===== src/rtl/uart_pkg.sv =====
// Shared UART definitions: FSM state encoding, line-level constants and the
// default frame width used by both the transmitter and receiver.
package uart_pkg;

   localparam int UART_WIDTH_DEFAULT = 8;

   localparam logic UART_LINE_IDLE = 1'b1;
   localparam logic UART_START_BIT = 1'b0;
   localparam logic UART_STOP_BIT  = 1'b1;

   typedef enum logic [2:0] {
      IDLE,
      START,
      DATA,
      PARITY,
      STOP
   } uart_state_e;

   // Width of a counter that must reach width-1; at least one bit.
   function automatic int uart_cnt_width(input int width);
      return (width > 1) ? $clog2(width) : 1;
   endfunction

endpackage


===== src/rtl/uart_tx_hold.sv =====
// One-entry holding register for the UART transmitter. A byte is written when
// wr_valid is high and the entry is empty; load empties it as the shifter
// takes the byte.
module uart_tx_hold
   import uart_pkg::*;
#(
   parameter int WIDTH = UART_WIDTH_DEFAULT
) (
   input  logic             clk_baud,
   input  logic             rst,
   input  logic [WIDTH-1:0] wr_data,
   input  logic             wr_valid,
   output logic             wr_ready,
   input  logic             load,
   output logic [WIDTH-1:0] rd_data,
   output logic             empty
);

   logic             full_q;
   logic             full_d;
   logic [WIDTH-1:0] data_q;
   logic [WIDTH-1:0] data_d;

   // Load and write never coincide: a write needs the entry empty, a load needs it full.
   always_comb begin
      full_d = full_q;
      data_d = data_q;
      if (load) begin
         full_d = 1'b0;
      end
      if (wr_valid && !full_q) begin
         full_d = 1'b1;
         data_d = wr_data;
      end
   end

   // Holding register state; reset discards any held byte.
   always_ff @(posedge clk_baud or negedge rst) begin
      if (!rst) begin
         full_q <= 1'b0;
         data_q <= '0;
      end else begin
         full_q <= full_d;
         data_q <= data_d;
      end
   end

   assign wr_ready = !full_q;
   assign empty    = !full_q;
   assign rd_data  = data_q;

endmodule


===== src/rtl/uart_tx.sv =====
// UART transmitter: start bit, data MSB first, optional even parity, stop bit,
// one bit per clk_baud edge. A held byte follows the stop bit with no idle gap.
// Define UART_TX_PARITY_EN to include the parity bit (WIDTH+3 bit frame);
// without it the frame is WIDTH+2 bits.
module uart_tx
   import uart_pkg::*;
#(
   parameter int WIDTH = UART_WIDTH_DEFAULT
) (
   input  logic             clk_baud,
   input  logic             rst,
   input  logic [WIDTH-1:0] tx_data,
   input  logic             tx_valid,
   output logic             tx_ready,
   output logic             tx_out,
   output logic             tx_busy,
   output logic             tx_done
);

   localparam int             CW       = uart_cnt_width(WIDTH);
   localparam logic [CW-1:0]  LAST_BIT = CW'(WIDTH - 1);

   uart_state_e      state_q;
   uart_state_e      state_d;
   logic [WIDTH-1:0] shift_q;
   logic [WIDTH-1:0] shift_d;
   logic [CW-1:0]    cnt_q;
   logic [CW-1:0]    cnt_d;
   logic             tx_out_q;
   logic             tx_out_d;
   logic             done_q;
   logic             done_d;
`ifdef UART_TX_PARITY_EN
   logic             parity_q;
   logic             parity_d;
`endif

   logic             hold_wr_valid;
   logic             hold_wr_ready;
   logic             hold_load;
   logic [WIDTH-1:0] hold_data;
   logic             hold_empty;
   logic             start_frame;
   logic [WIDTH-1:0] next_byte;

   // In IDLE an accepted byte bypasses the holding register straight into the shifter.
   assign hold_wr_valid = tx_valid && (state_q != IDLE);

   uart_tx_hold #(
      .WIDTH (WIDTH)
   ) u_hold (
      .clk_baud (clk_baud),
      .rst      (rst),
      .wr_data  (tx_data),
      .wr_valid (hold_wr_valid),
      .wr_ready (hold_wr_ready),
      .load     (hold_load),
      .rd_data  (hold_data),
      .empty    (hold_empty)
   );

   // Next-state, shifter, counter and registered line value for the frame FSM.
   always_comb begin
      state_d     = state_q;
      shift_d     = shift_q;
      cnt_d       = cnt_q;
      tx_out_d    = tx_out_q;
      done_d      = 1'b0;
      hold_load   = 1'b0;
      start_frame = 1'b0;
      next_byte   = tx_data;
`ifdef UART_TX_PARITY_EN
      parity_d    = parity_q;
`endif

      case (state_q)
         IDLE: begin
            tx_out_d = UART_LINE_IDLE;
            if (!hold_empty) begin
               start_frame = 1'b1;
               next_byte   = hold_data;
               hold_load   = 1'b1;
            end else if (tx_valid) begin
               start_frame = 1'b1;
               next_byte   = tx_data;
            end
         end
         START: begin
            state_d  = DATA;
            tx_out_d = shift_q[WIDTH-1];
            shift_d  = shift_q << 1;
            cnt_d    = '0;
         end
         DATA: begin
            if (cnt_q == LAST_BIT) begin
`ifdef UART_TX_PARITY_EN
               state_d  = PARITY;
               tx_out_d = parity_q;
`else
               state_d  = STOP;
               tx_out_d = UART_STOP_BIT;
`endif
            end else begin
               tx_out_d = shift_q[WIDTH-1];
               shift_d  = shift_q << 1;
               cnt_d    = cnt_q + 1'b1;
            end
         end
`ifdef UART_TX_PARITY_EN
         PARITY: begin
            state_d  = STOP;
            tx_out_d = UART_STOP_BIT;
         end
`endif
         STOP: begin
            done_d = 1'b1;
            if (!hold_empty) begin
               start_frame = 1'b1;
               next_byte   = hold_data;
               hold_load   = 1'b1;
            end else begin
               state_d  = IDLE;
               tx_out_d = UART_LINE_IDLE;
            end
         end
         default: begin
            state_d  = IDLE;
            tx_out_d = UART_LINE_IDLE;
         end
      endcase

      if (start_frame) begin
         state_d  = START;
         shift_d  = next_byte;
         cnt_d    = '0;
         tx_out_d = UART_START_BIT;
`ifdef UART_TX_PARITY_EN
         parity_d = ^next_byte;
`endif
      end
   end

   // Frame state registers; reset truncates any frame and drives the line idle.
   always_ff @(posedge clk_baud or negedge rst) begin
      if (!rst) begin
         state_q  <= IDLE;
         shift_q  <= '0;
         cnt_q    <= '0;
         tx_out_q <= UART_LINE_IDLE;
         done_q   <= 1'b0;
`ifdef UART_TX_PARITY_EN
         parity_q <= 1'b0;
`endif
      end else begin
         state_q  <= state_d;
         shift_q  <= shift_d;
         cnt_q    <= cnt_d;
         tx_out_q <= tx_out_d;
         done_q   <= done_d;
`ifdef UART_TX_PARITY_EN
         parity_q <= parity_d;
`endif
      end
   end

   assign tx_ready = hold_wr_ready;
   assign tx_out   = tx_out_q;
   assign tx_busy  = (state_q != IDLE);
   assign tx_done  = done_q;

endmodule


===== config.mk =====
export PLATFORM = asap7
export DESIGN_NAME = uart_tx
export DESIGN_NICKNAME = d
export VERILOG_FILES = /design/src/rtl/uart_pkg.sv /design/src/rtl/uart_tx_hold.sv /design/src/rtl/uart_tx.sv
export SDC_FILE = /design/constraint.sdc
export NUM_CORES = 1
export LEC_CHECK = 0
export ABC_AREA = 1
export BUFFER_PORTS_ARGS = -buffer_cell BUFx4_ASAP7_75t_R
export CELL_PAD_IN_SITES_DETAIL_PLACEMENT = 0
export CELL_PAD_IN_SITES_GLOBAL_PLACEMENT = 1
export CORE_MARGIN = 1
export CORE_UTILIZATION = 35
export CORNER = WC
export DETAILED_ROUTE_END_ITERATION = 8
export PLACE_DENSITY_LB_ADDON = 0.1
export SLEW_MARGIN = 5
export SYNTH_ARGS = -nofsm -noshare
export SYNTH_HDL_FRONTEND = slang
export SYNTH_HIERARCHICAL = 1
export SYNTH_MINIMUM_KEEP_SIZE = 0
export SYNTH_SLANG_ARGS = --single-unit

===== constraint.sdc =====
# times in ps, capacitances in fF
create_clock -name clk_baud -period 366 [get_ports clk_baud]
set_input_delay 54.9 -clock clk_baud [delete_from_list [all_inputs] [get_ports clk_baud]]
set_output_delay 54.9 -clock clk_baud [all_outputs]
set_load 2 [all_outputs]

===== asap7_excerpts/config.mk =====
# Excerpt of asap7/config.mk
# A value set with ?= is a default, which the design's own settings replace.
export DONT_USE_CELLS          = *x1p*_ASAP7* *xp*_ASAP7*
export DONT_USE_CELLS          += SDF* ICG*
export MIN_ROUTING_LAYER       ?= M2
export MIN_CLK_ROUTING_LAYER   ?= M4
export MAX_ROUTING_LAYER       ?= M7

===== asap7_excerpts/tech.lef =====
# Excerpt of asap7/lef/asap7_tech_1x_201209.lef
LAYER M2
  TYPE ROUTING ;
  DIRECTION HORIZONTAL ;
  WIDTH 0.018 ;
  PITCH 0.045 0.036 ;
END M2
LAYER M3
  TYPE ROUTING ;
  DIRECTION VERTICAL ;
  PITCH 0.036 ;
  WIDTH 0.018 ;
END M3
LAYER M4
  TYPE ROUTING ;
  DIRECTION HORIZONTAL ;
  PITCH 0.048 ;
  WIDTH 0.024 ;
END M4
LAYER M5
  TYPE ROUTING ;
  DIRECTION VERTICAL ;
  PITCH 0.048 ;
  WIDTH 0.024 ;
END M5
LAYER M6
  TYPE ROUTING ;
  DIRECTION HORIZONTAL ;
  PITCH 0.064 ;
  WIDTH 0.032 ;
END M6
LAYER M7
  TYPE ROUTING ;
  DIRECTION VERTICAL ;
  PITCH 0.064 ;
  WIDTH 0.032 ;
  TYPE ROUTING ;
  DIRECTION VERTICAL ;
END M7
# Excerpt of asap7/lef/asap7sc7p5t_28_R_1x_220121a.lef
SITE asap7sc7p5t
  CLASS CORE ;
  SIZE 0.054 BY 0.270 ;
END asap7sc7p5t

===== asap7_excerpts/setRC.tcl =====
# Excerpt of asap7/setRC.tcl
# kohm/um and fF/um, for estimates until the routed wires are extracted.
set_layer_rc -layer M2 -resistance 4.62311E-02 -capacitance 1.84542E-01
set_layer_rc -layer M3 -resistance 3.63251E-02 -capacitance 1.53955E-01
set_layer_rc -layer M4 -resistance 2.03083E-02 -capacitance 1.89434E-01
set_layer_rc -layer M5 -resistance 1.93005E-02 -capacitance 1.71593E-01
set_layer_rc -layer M6 -resistance 1.18619E-02 -capacitance 1.76146E-01
set_layer_rc -layer M7 -resistance 1.25311E-02 -capacitance 1.47030E-01
set_wire_rc -signal -resistance 3.23151E-02 -capacitance 1.73323E-01
set_wire_rc -clock -resistance 5.13971E-02 -capacitance 1.44549E-01

===== asap7_excerpts/cells.lib =====
/* Excerpt of the cell library that the flow read, with its values unchanged. It holds, for a
   selection of cell families, the type with the most total area after synthesis of run 1. Some
   cells of the worst setup path after layout of run 1 are included. Some of that path's arcs have
   their delay table, with only the index points near the path's slews and loads. Where several
   tables fit an arc's edges, the slowest sets its delay; tables that set no delay on this path are
   left out. All files have the units and conditions of the first. Other cells, attributes and
   tables are omitted. */
/* asap7/lib/NLDM/asap7sc7p5t_INVBUF_RVT_SS_nldm_220122.lib.gz */
library (asap7sc7p5t_INVBUF_RVT_SS_nldm_211120) {
  delay_model : table_lookup;
  capacitive_load_unit (1,ff);
  leakage_power_unit : "1pW";
  time_unit : "1ps";
  voltage_unit : "1V";
  input_threshold_pct_fall : 50;
  input_threshold_pct_rise : 50;
  nom_temperature : 100;
  nom_voltage : 0.63;
  output_threshold_pct_fall : 50;
  output_threshold_pct_rise : 50;
  slew_lower_threshold_pct_fall : 10;
  slew_lower_threshold_pct_rise : 10;
  slew_upper_threshold_pct_fall : 90;
  slew_upper_threshold_pct_rise : 90;
  operating_conditions (PVT_0P63V_100C) {
    process : 1;
    temperature : 100;
    voltage : 0.63;
  }
  lu_table_template (delay_template_7x7_x1) {
    variable_1 : input_net_transition;
    variable_2 : total_output_net_capacitance;
  }
  cell (BUFx3_ASAP7_75t_R) {
    area : 0.08748;
    pin (Y) {
      direction : output;
      function : "A";
      timing () {
        related_pin : "A";
        timing_sense : positive_unate;
        timing_type : combinational;
        cell_fall (delay_template_7x7_x1) {
          index_1 ("40, 80, 160");
          index_2 ("2.88, 5.76");
          values ( \
            "40.4033, 46.0787", \
            "51.3206, 57.2445", \
            "65.5229, 72.0153" \
          );
        }
      }
    }
    pin (A) {
      direction : input;
      capacitance : 0.587707;
    }
  }
}
/* asap7/lib/NLDM/asap7sc7p5t_OA_RVT_SS_nldm_211120.lib.gz */
library (asap7sc7p5t_OA_RVT_SS_nldm_211120) {
  lu_table_template (delay_template_7x7_x1) {
    variable_1 : input_net_transition;
    variable_2 : total_output_net_capacitance;
  }
  cell (OAI21x1_ASAP7_75t_R) {
    area : 0.11664;
    leakage_power () {
      value : 1909.21;
    }
    pin (Y) {
      direction : output;
      function : "(!A1 * !A2) + (!B)";
    }
    pin (A1) {
      direction : input;
      capacitance : 1.02824;
    }
    pin (A2) {
      direction : input;
      capacitance : 0.874367;
    }
    pin (B) {
      direction : input;
      capacitance : 1.16756;
    }
  }
  cell (OAI22x1_ASAP7_75t_R) {
    area : 0.1458;
    pin (Y) {
      direction : output;
      function : "(!A1 * !A2) + (!B1 * !B2)";
      timing () {
        related_pin : "B1";
        timing_sense : negative_unate;
        timing_type : combinational;
        when : "(A1 * A2 * !B2)";
        cell_rise (delay_template_7x7_x1) {
          index_1 ("10, 20, 40, 80");
          index_2 ("0.72, 1.44, 2.88");
          values ( \
            "18.8834, 23.5137, 32.7026", \
            "21.4183, 26.0464, 35.296", \
            "25.8588, 31.0012, 40.3159", \
            "32.1424, 38.3522, 49.3085" \
          );
        }
      }
    }
    pin (A1) {
      direction : input;
      capacitance : 0.986373;
    }
    pin (A2) {
      direction : input;
      capacitance : 1.12479;
    }
    pin (B1) {
      direction : input;
      capacitance : 0.900174;
    }
    pin (B2) {
      direction : input;
      capacitance : 1.03847;
    }
  }
}
/* asap7/lib/NLDM/asap7sc7p5t_SEQ_RVT_SS_nldm_220123.lib */
library (asap7sc7p5t_SEQ_RVT_SS_nldm_220123) {
  lu_table_template (delay_template_7x7) {
    variable_1 : input_net_transition;
    variable_2 : total_output_net_capacitance;
  }
  cell (DFFASRHQNx1_ASAP7_75t_R) {
    area : 0.37908;
    leakage_power () {
      value : 4004.39;
    }
    pin (QN) {
      direction : output;
      function : "IQN";
      timing () {
        related_pin : "CLK";
        timing_sense : non_unate;
        timing_type : rising_edge;
        cell_fall (delay_template_7x7) {
          index_1 ("20, 40, 80, 160");
          index_2 ("2.88, 5.76");
          values ( \
            "109.433, 129.978", \
            "116.347, 136.878", \
            "127.4, 147.952", \
            "143.06, 163.615" \
          );
        }
      }
    }
    pin (CLK) {
      direction : input;
      capacitance : 0.433982;
    }
    pin (D) {
      direction : input;
      capacitance : 0.527811;
    }
    pin (RESETN) {
      direction : input;
      capacitance : 0.704025;
    }
    pin (SETN) {
      direction : input;
      capacitance : 1.02641;
    }
    ff (IQN,IQNN) {
      clear : "!SETN";
      clocked_on : "CLK";
      next_state : "!D";
      preset : "!RESETN";
    }
  }
}
/* asap7/lib/NLDM/asap7sc7p5t_SIMPLE_RVT_SS_nldm_211120.lib.gz */
library (asap7sc7p5t_SIMPLE_RVT_SS_nldm_211120) {
  lu_table_template (delay_template_7x7_x1) {
    variable_1 : input_net_transition;
    variable_2 : total_output_net_capacitance;
  }
  cell (NAND2x2_ASAP7_75t_R) {
    area : 0.1458;
    pin (Y) {
      direction : output;
      function : "(!A) + (!B)";
      timing () {
        related_pin : "B";
        timing_sense : negative_unate;
        timing_type : combinational;
        cell_rise (delay_template_7x7_x1) {
          index_1 ("20, 40");
          index_2 ("1.44, 2.88");
          values ( \
            "17.7064, 22.496", \
            "23.2688, 29.5775" \
          );
        }
      }
    }
    pin (A) {
      direction : input;
      capacitance : 1.79122;
    }
    pin (B) {
      direction : input;
      capacitance : 1.91095;
    }
  }
  cell (NAND3x1_ASAP7_75t_R) {
    area : 0.16038;
    leakage_power () {
      value : 1108.92;
    }
    pin (Y) {
      direction : output;
      function : "(!A) + (!B) + (!C)";
    }
    pin (A) {
      direction : input;
      capacitance : 1.2053;
    }
    pin (B) {
      direction : input;
      capacitance : 1.17111;
    }
    pin (C) {
      direction : input;
      capacitance : 1.11928;
    }
  }
  cell (NOR2x2_ASAP7_75t_R) {
    area : 0.1458;
    pin (Y) {
      direction : output;
      function : "(!A * !B)";
      timing () {
        related_pin : "B";
        timing_sense : negative_unate;
        timing_type : combinational;
        cell_fall (delay_template_7x7_x1) {
          index_1 ("20, 40, 80");
          index_2 ("1.44, 2.88");
          values ( \
            "15.6109, 19.4243", \
            "20.764, 25.9905", \
            "28.0662, 35.3628" \
          );
        }
      }
    }
    pin (A) {
      direction : input;
      capacitance : 1.81013;
    }
    pin (B) {
      direction : input;
      capacitance : 1.92722;
    }
  }
}

[After elaboration in Yosys (flattened, before gate mapping)]
Index checks and enable logic that the tools add are counted.
Operators by class
  $add $sub $neg: 1
  equality and inequality tests: 8
  muxes and demuxes: 24
  reductions and logical operators: 10
Operators by type and width (count)
  8-bit two-way mux: 4
  8-bit one-hot mux with 2 select lines: 1
  3-bit two-way mux: 5
  3-bit one-hot mux with 4 select lines: 1
  1-bit two-way mux: 10
  3-bit inequality test, second input constant: 3
  3-bit == test, second input constant: 2
  3-bit one-hot mux with 2 select lines: 1
  3-bit nonzero test: 2
  3-bit by 1-bit adder with 3-bit output, second input constant: 1
  3-bit by 1-bit == test with 1-bit output, second input constant: 1
  3-bit by 2-bit == test with 1-bit output, second input constant: 1
  3-bit zero test: 1
  1-bit one-hot mux with 3 select lines: 1
  3-bit AND reduction: 1
  1-bit logical AND: 2
  2-bit inequality test, second input constant: 1
  1-bit one-hot mux with 2 select lines: 1
  2-bit AND reduction: 1
  2-bit nonzero test: 1
  2-bit OR reduction: 1
  1-bit zero test: 1
Storage, ports and cells
  register bits: 25
  output and inout port bits: 4
  word-level logic and storage cells: 50

[Longest topological paths before layout]
Gate-level depths: netlist of run 1.
  depth in word-level cells: 5
  gate-level depth with buffers: 9
  mapped depth without buffers: 6

[Hierarchy]
Netlist of run 1, hierarchy kept.
Modules (own cells, without submodules)
  uart_tx: instances 1, cells an instance 117, area each 16.913 um2, seq. area each 6.065 um2
  uart_tx_hold: instances 1, cells an instance 57, area each 8.471 um2, seq. area each 3.412 um2

[Worst setup path after synthesis of run 1]
OpenSTA, ideal clock, no wires.
  path kind: reg-to-reg
  from: register u_hold.full_q
  to: register shift_q[7]
  library setup time: 35.9 ps
  arrival: 340.3 ps
  required time: 330.1 ps
  slack: -10.2 ps
  cell stages (with the launch flop): 9
  clock period less this slack: 376.2 ps
  path through: DFFASRHQNx1 BUFx6f INVx2 NAND3x2 OAI21x1 BUFx6f NOR2x1 NAND2x1 NAND2x1
Between the ends
  cells in the longest elaborated chain, start to end: 4
  elaborated cells between the ends (all ways): 9
  those cells by class: eq/ne: 1; mux: 6; reduce/logical: 2
Ends and longest elaborated chain
  from (decl): RTL line uart_tx_hold.sv:19  | logic full_q;
  from (signal assigned): RTL line uart_tx_hold.sv:43  | full_q <= full_d;
  1-bit two-way mux (on tied branches): RTL line uart_tx.sv:117, uart_tx.sv:79
  1-bit one-hot mux with 2 select lines: RTL line uart_tx.sv:76  | case (state_q)
  3-bit inequality test (no line) / 3-bit nonzero test (equally long branches)
  2-bit AND reduction (no line)
  to (signal assigned): RTL line uart_tx.sv:156  | shift_q <= shift_d;
  to (decl): RTL line uart_tx.sv:25  | logic [WIDTH-1:0] shift_q;
Several ways; a longest one is shown, not always the timed one.
A chain may end at the register's enable or synchronous reset.

[Worst setup path after layout of run 1]
  from: register state_q[1]
  to: register cnt_q[1]
Between the ends
  cells in the longest elaborated chain, start to end: 4
  elaborated cells between the ends (all ways): 10
  those cells by class: eq/ne: 4; mux: 3; reduce/logical: 3
Ends and longest elaborated chain
  from (decl): RTL line uart_tx.sv:23  | uart_state_e state_q;
  from (signal assigned): RTL line uart_tx.sv:155  | state_q <= state_d;
  3-bit == test / 3-bit zero test (equally long branches): RTL line uart_tx.sv:76
  1-bit one-hot mux with 2 select lines: RTL line uart_tx.sv:76
  3-bit inequality test (no line) / 3-bit nonzero test (equally long branches)
  2-bit AND reduction (no line)
  to (signal assigned): RTL line uart_tx.sv:157  | cnt_q <= cnt_d;
  to (decl): RTL line uart_tx.sv:27  | logic [CW-1:0] cnt_q;
Several ways; a longest one is shown, not always the timed one.

[The excerpt's cells in the synthesized netlist of run 1]
Cells by type
  DFFASRHQNx1: count 25, area of all instances 9.477 um2
  NAND3x1: count 17, area of all instances 2.726 um2
  OAI21x1: count 19, area of all instances 2.216 um2
  NAND2x2: count 4, area of all instances 0.583 um2
  NOR2x2: count 1, area of all instances 0.146 um2
  OAI22x1: count 1, area of all instances 0.146 um2
  BUFx3: count 1, area of all instances 0.087 um2
  types not in the excerpt (17): count 106, area of all instances 10.002 um2
  total: count 174, area of all instances 25.384 um2

[Worst setup path after layout of run 1, arc by arc]
Loads are pin plus wire capacitance. Wire resistance can move a delay away from a plain table lookup.
Launch
  path kind: reg-to-reg
  launch clock arrival: 75.4 ps
Arcs
  DFFASRHQNx1: arc CLK -> QN, transitions rise -> fall, wire delay to the input 0.0 ps, input slew 69.2 ps, fanout 4, load 3.43 fF, cell delay 128.2 ps
  BUFx3: arc A -> Y, transitions fall -> fall, wire delay to the input 0.3 ps, input slew 66.5 ps, fanout 2, load 4.28 fF, cell delay 50.3 ps
  NAND2x2: arc B -> Y, transitions fall -> rise, wire delay to the input 0.5 ps, input slew 24.3 ps, fanout 2, load 2.80 fF, cell delay 23.6 ps
  NOR2x2: arc B -> Y, transitions rise -> fall, wire delay to the input 0.4 ps, input slew 31.2 ps, fanout 2, load 1.84 fF, cell delay 19.7 ps
  AOI21x1: arc B -> Y, transitions fall -> rise, wire delay to the input 0.2 ps, input slew 20.2 ps, fanout 1, load 1.16 fF, cell delay 22.4 ps
  BUFx6f: arc A -> Y, transitions rise -> rise, wire delay to the input 0.0 ps, input slew 30.3 ps, fanout 10, load 12.31 fF, cell delay 39.7 ps
  NAND2x2: arc A -> Y, transitions rise -> fall, wire delay to the input 2.1 ps, input slew 37.8 ps, fanout 4, load 4.21 fF, cell delay 24.9 ps
  OAI22x1: arc B1 -> Y, transitions fall -> rise, wire delay to the input 0.5 ps, input slew 30.3 ps, fanout 1, load 0.67 fF, cell delay 23.4 ps
At the end point
  arrival: 411.6 ps
  required time: 421.3 ps
  slack: 9.7 ps

==> flow_summary.ini, run 1 <==
[cts]
clkSinkCount = 25
clk_latency_ps = 76
cts_buffers = 3
clockRootBuffer = BUFx2
clk_path_buf_depth = 2
cts_tree = done
h-tree-depth = 1
path_clk_slew_ps = 76

[critical_path]
critPathSlowestCell = DFFASRHQNx1
crit_top_cell = NAND2x2
end_kind = flip-flop
cp_max_fo = 10
path_cells = BUFx3, NAND2x2, NOR2x2, AOI21x1, BUFx6f, NAND2x2, OAI22x1
crit_family = flip-flops
start_kind = flip-flop
max_stage_delay_ps = 128
crit_buf_inv = 2
cp.required_ps = 421
path_class = flip-flop to flip-flop
arrival_ps = 412

[sta]
slew_viol_final = 0
final-hold-violation-count = 0
relSlewSlack_pct = 62.92
setup_viol = 0
finalCriticalPeriod_ps = 356.3
clock.fmax_ghz = 2.807
rsz0062_at_grt = yes
worstMarginPinSlew_ps = 118.7
finClkSkew_ps = 4.662
finalCritPeriodShare_pct = 97.35

[synth]
ys_types = 24
synth-main-ff-cell = DFFASRHQNx1
synth_most_common_cell = INVx1
yosys_warnings = 33
syn_area_sq_um = 25.38
async_reset_ff_share_pct = 100.0
ys_ff_latch = 25
syn_avg_cell_area_sq_um = 0.1459
yosysSeqAreaShare_pct = 37.33
synth_cells = 174
synthTopCellsByCount = 34 x INVx1, 25 x DFFASRHQNx1, 20 x NAND2x1, 19 x OAI21x1, 17 x NAND3x1
synth_top_cell_by_area = DFFASRHQNx1
synth_top_area_share_pct = 37.33
ys_top_cells_by_area = DFFASRHQNx1 37%, NAND3x1 11%, OAI21x1 8.7%, NAND2x1 6.9%, BUFx12f 6.2%

[routing]
drtPass1Iterations = 3
drtIter0Drc = 22
dr_wl_m3_um = 211
ant_nets = 0
drc_errors = 0
wl_um = 426
routedWlPerCell_um = 1.469
wl_m2_um = 189
num_vias = 1518
post_drt_via_cell_ratio = 5.234
m4_wirelength_um = 14

[placed_design]
post_dp_cell_area_sq_um = 29.10
dp.cells = 275
gp_congestion = 0.5256
io_buffers = 14
hpwlAfterDp_um = 309.5

[pwr]
ir_drop_mv = 3.335
p_per_area_nw_per_um2 = 15880
power.leakage_nw = 260.0

[die]
core_area_sq_um = 70.96
row_count = 31
initial_core_util_pct = 35.77
die_w_um = 10.52
die_h_um = 10.52
die-area_sq_um = 110.6
num_io_pins = 15

[flow_run]
maxCapViolCount = 0

[outcome]
status = finished clean

[final_layout]
drive_gt1_share_pct = 25.00
antenna_cells = 0
final_cells = 290
syn2layout_area_growth_pct = 20.62
final_area_sq_um = 30.62
fin_nets = 240

[global_route]
grt_max_degree = 26
grt-ovfl-total = 0
grt_pass1_wl_um = 718
grt_pass1_vias = 1462
grt_usage_pct = 5.060

[min_path]
hp-class = input port to flip-flop
[cells by family (layout without fill, tap and decap cells)]
logic type	after synthesis	in the layout	share of synthesized area (%)
AO/OA/AOI/OAI	41	41	19.59
buffers and inverters	50	81	16.03
flip-flops	25	25	37.33
other	2	25	0.3446
AND/OR/NAND/NOR	55	55	26.08
XOR/XNOR	1	1	0.6318
[cell type report]
type / instances / area, sq um
Tap cell: 62 / 1.808
Tie cell: 25 / 1.094
Fill cell: 397 / 40.34
Sequential cell: 25 / 9.477
Inverter: 36 / 1.633
Multi-Input combinational cell: 97 / 11.87
Timing Repair Buffer: 41 / 4.316
Clock buffer: 4 / 0.4228
[report_power, final]
| part | internal (mW) | switching (mW) | total, mW |
|---|---|---|---|
| clock network | 0.0157 | 0.0211 | 0.0368 |
| logic | 0.136 | 0.189 | 0.325 |
| registers | 0.105 | 0.0191 | 0.124 |
| total | 0.257 | 0.229 | 0.486 |
[cells in the final DEF (no fill, tap or decap), types with 5 or more instances in the layout]
cell type and n:
INVx1 34, DFFASRHQNx1 25, TIEHIx1 25, NAND2x1 19, OAI21x1 19, NAND3x1 17
BUFx2 14, BUFx4 13, AOI21x1 11, NOR2x1 9, BUFx6f 9, AOI22x1 6
NAND2x2 5, BUFx3 5
[worst reg2reg max path, delay by kind of cell (launching register included)]
family	cells	stage delay, ps
AO/OA/AOI/OAI	2	46
flip-flops	1	128
AND/OR/NAND/NOR	3	71
buffers and inverters	2	90
[flip-flops by register name, summed over array words and instances, names as in the netlist]
signal,cells
tx_out,1
state_q,3
tx_done,1
u_hold/rd_data,8
cnt_q,3
u_hold/full_q,1
shift_q,8
[metrics by stage]
stage	utilization (%)	hold slack (ps)	setup slack, ps	power, mW	TNS (ps)
after global routing	43.15	5.808	-4.976	0.5096	-16.50
after detailed placement	41.01	80.89	1.818	0.4345	0
after floorplan	-	12.06	-3.275	0.4095	-3.556
final	43.15	9.969	9.692	0.4862	0
after global placement	41.01	80.53	5.608	0.4318	0
after CTS	42.28	10.88	-1.679	0.4759	-1.679
[repair_timing]
| item | in CTS | in global routing |
|---|---|---|
| setup buffers | 2 | 5 |
| cloned | 0 | 1 |
| hold buffers | 3 | 0 |
| pin swaps | 0 | 1 |
| endpoints found under the setup margin | 14 | 15 |
| hold endpoints to repair | 25 | 0 |
| resized for setup | 2 | 7 |
[path summary, 6_finish.rpt]
check	end	depth (start not counted)	slack [ps]	startpoint
setup / recovery	cnt_q[1]$_DFFE_PN0P_	7	10	state_q[1]$_DFFE_PN0P_
min in group asynchronous	u_hold/rd_data[5]$_DFFE_PN0P_	3	20	rst
hold / removal	u_hold/rd_data[6]$_DFFE_PN0P_	3	10	tx_data[6]
hold reg to reg	shift_q[0]$_DFFE_PN0P_	1	80	shift_q[0]$_DFFE_PN0P_
max in group asynchronous	u_hold/rd_data[3]$_DFFE_PN0P_	4	262	rst
setup reg to reg	cnt_q[1]$_DFFE_PN0P_	7	10	state_q[1]$_DFFE_PN0P_
[metal layers]
layer / GRT usage (%) / vias to the layer above / part of all wire, %
M3: 9.606 / 30 / 50
M1: - / 620 / -
M2: 12.13 / 857 / 44
M6: 0 / 0 / 0
M4: 1.433 / 11 / 3.3
M5: 1.530 / 0 / 2.3
M7: 0 / - / 0
Note: power is estimated with default switching activity, not from simulation.
==> inputs of run 2 (changes only) <==
--- a/config.mk
+++ b/config.mk
@@ -7,6 +7,7 @@
 export LEC_CHECK = 0
 export ABC_AREA = 1
 export BUFFER_PORTS_ARGS = -buffer_cell BUFx4_ASAP7_75t_R
+export CAP_MARGIN = 10
 export CELL_PAD_IN_SITES_DETAIL_PLACEMENT = 0
 export CELL_PAD_IN_SITES_GLOBAL_PLACEMENT = 1
 export CORE_MARGIN = 1
==> constraint.sdc (replaced) <==
# times in ps, capacitances in fF
create_clock -name clk_baud -period 410 [get_ports clk_baud]
set_input_delay 41 -clock clk_baud [delete_from_list [all_inputs] [get_ports clk_baud]]
set_output_delay 41 -clock clk_baud [all_outputs]
set_load 2 [all_outputs]
==> flow_summary.ini, run 2 (synthesized netlist as in run 1, its figures left out) <==
[outcome]
status = finished clean

[cts]
clk_latency_ps = 77
path_clk_slew_ps = 72
h-tree-depth = 1
clk_path_buf_depth = 2
cts_buffers = 3
clockRootBuffer = BUFx2
cts_tree = done
clkSinkCount = 25

[routing]
dr_wl_m3_um = 218
ant_nets = 0
wl_m2_um = 185
post_drt_via_cell_ratio = 5.415
m4_wirelength_um = 18
routedWlPerCell_um = 1.502
num_vias = 1554
drtIter0Drc = 43
wl_um = 431
drtPass1Iterations = 2
drc_errors = 0

[pwr]
seqPwrFrac_pct = 29.5
p_per_area_nw_per_um2 = 13230
power.internal_uw = 193.3
p_sw_share_pct = 50.22
p_total_uw = 388.8
p_clk_share_pct = 6.5
power.leakage_nw = 228.4
ir_drop_mv = 3.029
p_switching_uw = 195.2
comb_power_share_pct = 64.0

[critical_path]
max_stage_delay_ps = 126
path_class = flip-flop to flip-flop
start_kind = flip-flop
cp.required_ps = 458
cp_max_fo = 10
end_kind = flip-flop
arrival_ps = 443
crit_family = flip-flops
path_cells = BUFx2, NAND2x2, NOR2x2, AOI21x1, BUFx3, NAND2x2, OAI22x1
critPathSlowestCell = DFFASRHQNx1
crit_top_cell = NAND2x2
crit_buf_inv = 2

[die]
initial_core_util_pct = 35.77
row_count = 31
die-area_sq_um = 110.6
core_area_sq_um = 70.96
num_io_pins = 15
die_w_um = 10.52
die_h_um = 10.52

[final_layout]
antenna_cells = 0
drive_gt1_share_pct = 23.11
fin_nets = 237
layout_common_cells = 34 x INVx1, 25 x DFFASRHQNx1, 25 x TIEHIx1
mostFrequentLayoutCell = INVx1
syn2layout_area_growth_pct = 15.74
fillerInstances = 375

[global_route]
grt_pass1_wl_um = 712
grt-ovfl-total = 0
grt_usage_pct = 5.126
grt_pass1_vias = 1485
grt_max_degree = 26

[flow_run]
maxCapViolCount = 0

[placed_design]
gp_congestion = 0.5005
hpwlAfterDp_um = 315.9
io_buffers = 14

[sta]
setup_viol = 0
holdWs_ps = 3.495
slew_viol_final = 0
relSlewSlack_pct = 46.70
clock.fmax_ghz = 2.532
final-hold-violation-count = 0
fin_tns_setup_ps = 0
finalCritPeriodShare_pct = 96.31
finalCriticalPeriod_ps = 394.9
worstMarginPinSlew_ps = 170.6
rsz0062_at_grt = no
finClkSkew_ps = 10.10

[min_path]
hp-class = input port to flip-flop
## run 2: stage by stage
| step | setup WS (ps) | util, % | instances | area [sq um] |
|---|---|---|---|---|
| global route | 3.778 | 41.40 | 287 | 29.38 |
| CTS | 7.875 | 40.89 | 282 | 29.01 |
| global placement | 23.76 | 39.72 | 271 | 28.18 |
| floorplan | 33.76 | - | 197 | 26.39 |
| detailed placement | 17.75 | 39.72 | 271 | 28.18 |
| finish | 15.12 | 41.40 | 287 | 29.38 |
## run 2: worst paths after layout
kind	startpoint	endpoint	slack, ps	cells past startpoint
hold / removal	tx_data[3]	u_hold/rd_data[3]$_DFFE_PN0P_	3	3
min in group asynchronous	rst	tx_out$_DFF_PN1_	11	4
hold reg to reg	shift_q[0]$_DFFE_PN0P_	shift_q[0]$_DFFE_PN0P_	82	1
setup / recovery	state_q[0]$_DFFE_PN0P_	cnt_q[1]$_DFFE_PN0P_	15	7
setup reg to reg	state_q[0]$_DFFE_PN0P_	cnt_q[1]$_DFFE_PN0P_	15	7
max in group asynchronous	rst	shift_q[2]$_DFFE_PN0P_	273	5
## run 2: power groups by stage
stage / logic [mW] / clock network, mW / registers [mW]
after global routing: 0.264 / 0.0274 / 0.116
after global placement: 0.245 / 0 / 0.116
after detailed placement: 0.248 / 0 / 0.117
after floorplan: 0.250 / 0 / 0.111
final: 0.249 / 0.0254 / 0.115
after CTS: 0.250 / 0.0260 / 0.115
## run 2: final cells by class
| class | instances | area, sq um | share of cell area [%] |
|---|---|---|---|
| Tap cell | 62 | 1.808 | 6.154 |
| Sequential cell | 25 | 9.477 | 32.26 |
| Multi-Input combinational cell | 97 | 11.75 | 40.00 |
| Inverter | 36 | 1.604 | 5.459 |
| Tie cell | 25 | 1.094 | 3.722 |
| Timing Repair Buffer | 38 | 3.353 | 11.41 |
| Clock buffer | 4 | 0.2916 | 0.9926 |
## run 2: routing by layer
metal / track usage [%] / vias up / share of wire, %
M7: 0 / - / 0
M2: 12.12 / 887 / 43
M5: 1.530 / 0 / 1.9
M3: 10.03 / 41 / 51
M4: 1.286 / 12 / 4.2
M6: 0 / 0 / 0
M1: - / 614 / -
## run 2: what timing repair did
item                                    in CTS  in global routing
gates resized for setup                      2                  1
endpoints found under the setup margin       1                  1
hold buffers                                 7                  4
setup buffers                                0                  1
endpoints found under the hold margin       28                  4
## run 2: worst reg2reg max path, stage delays in order, from the launching register on
cell and delay (ps):
DFFASRHQNx1 126, BUFx2 56, NAND2x2 29, NOR2x2 27, AOI21x1 24, BUFx3 53
NAND2x2 30, OAI22x1 24
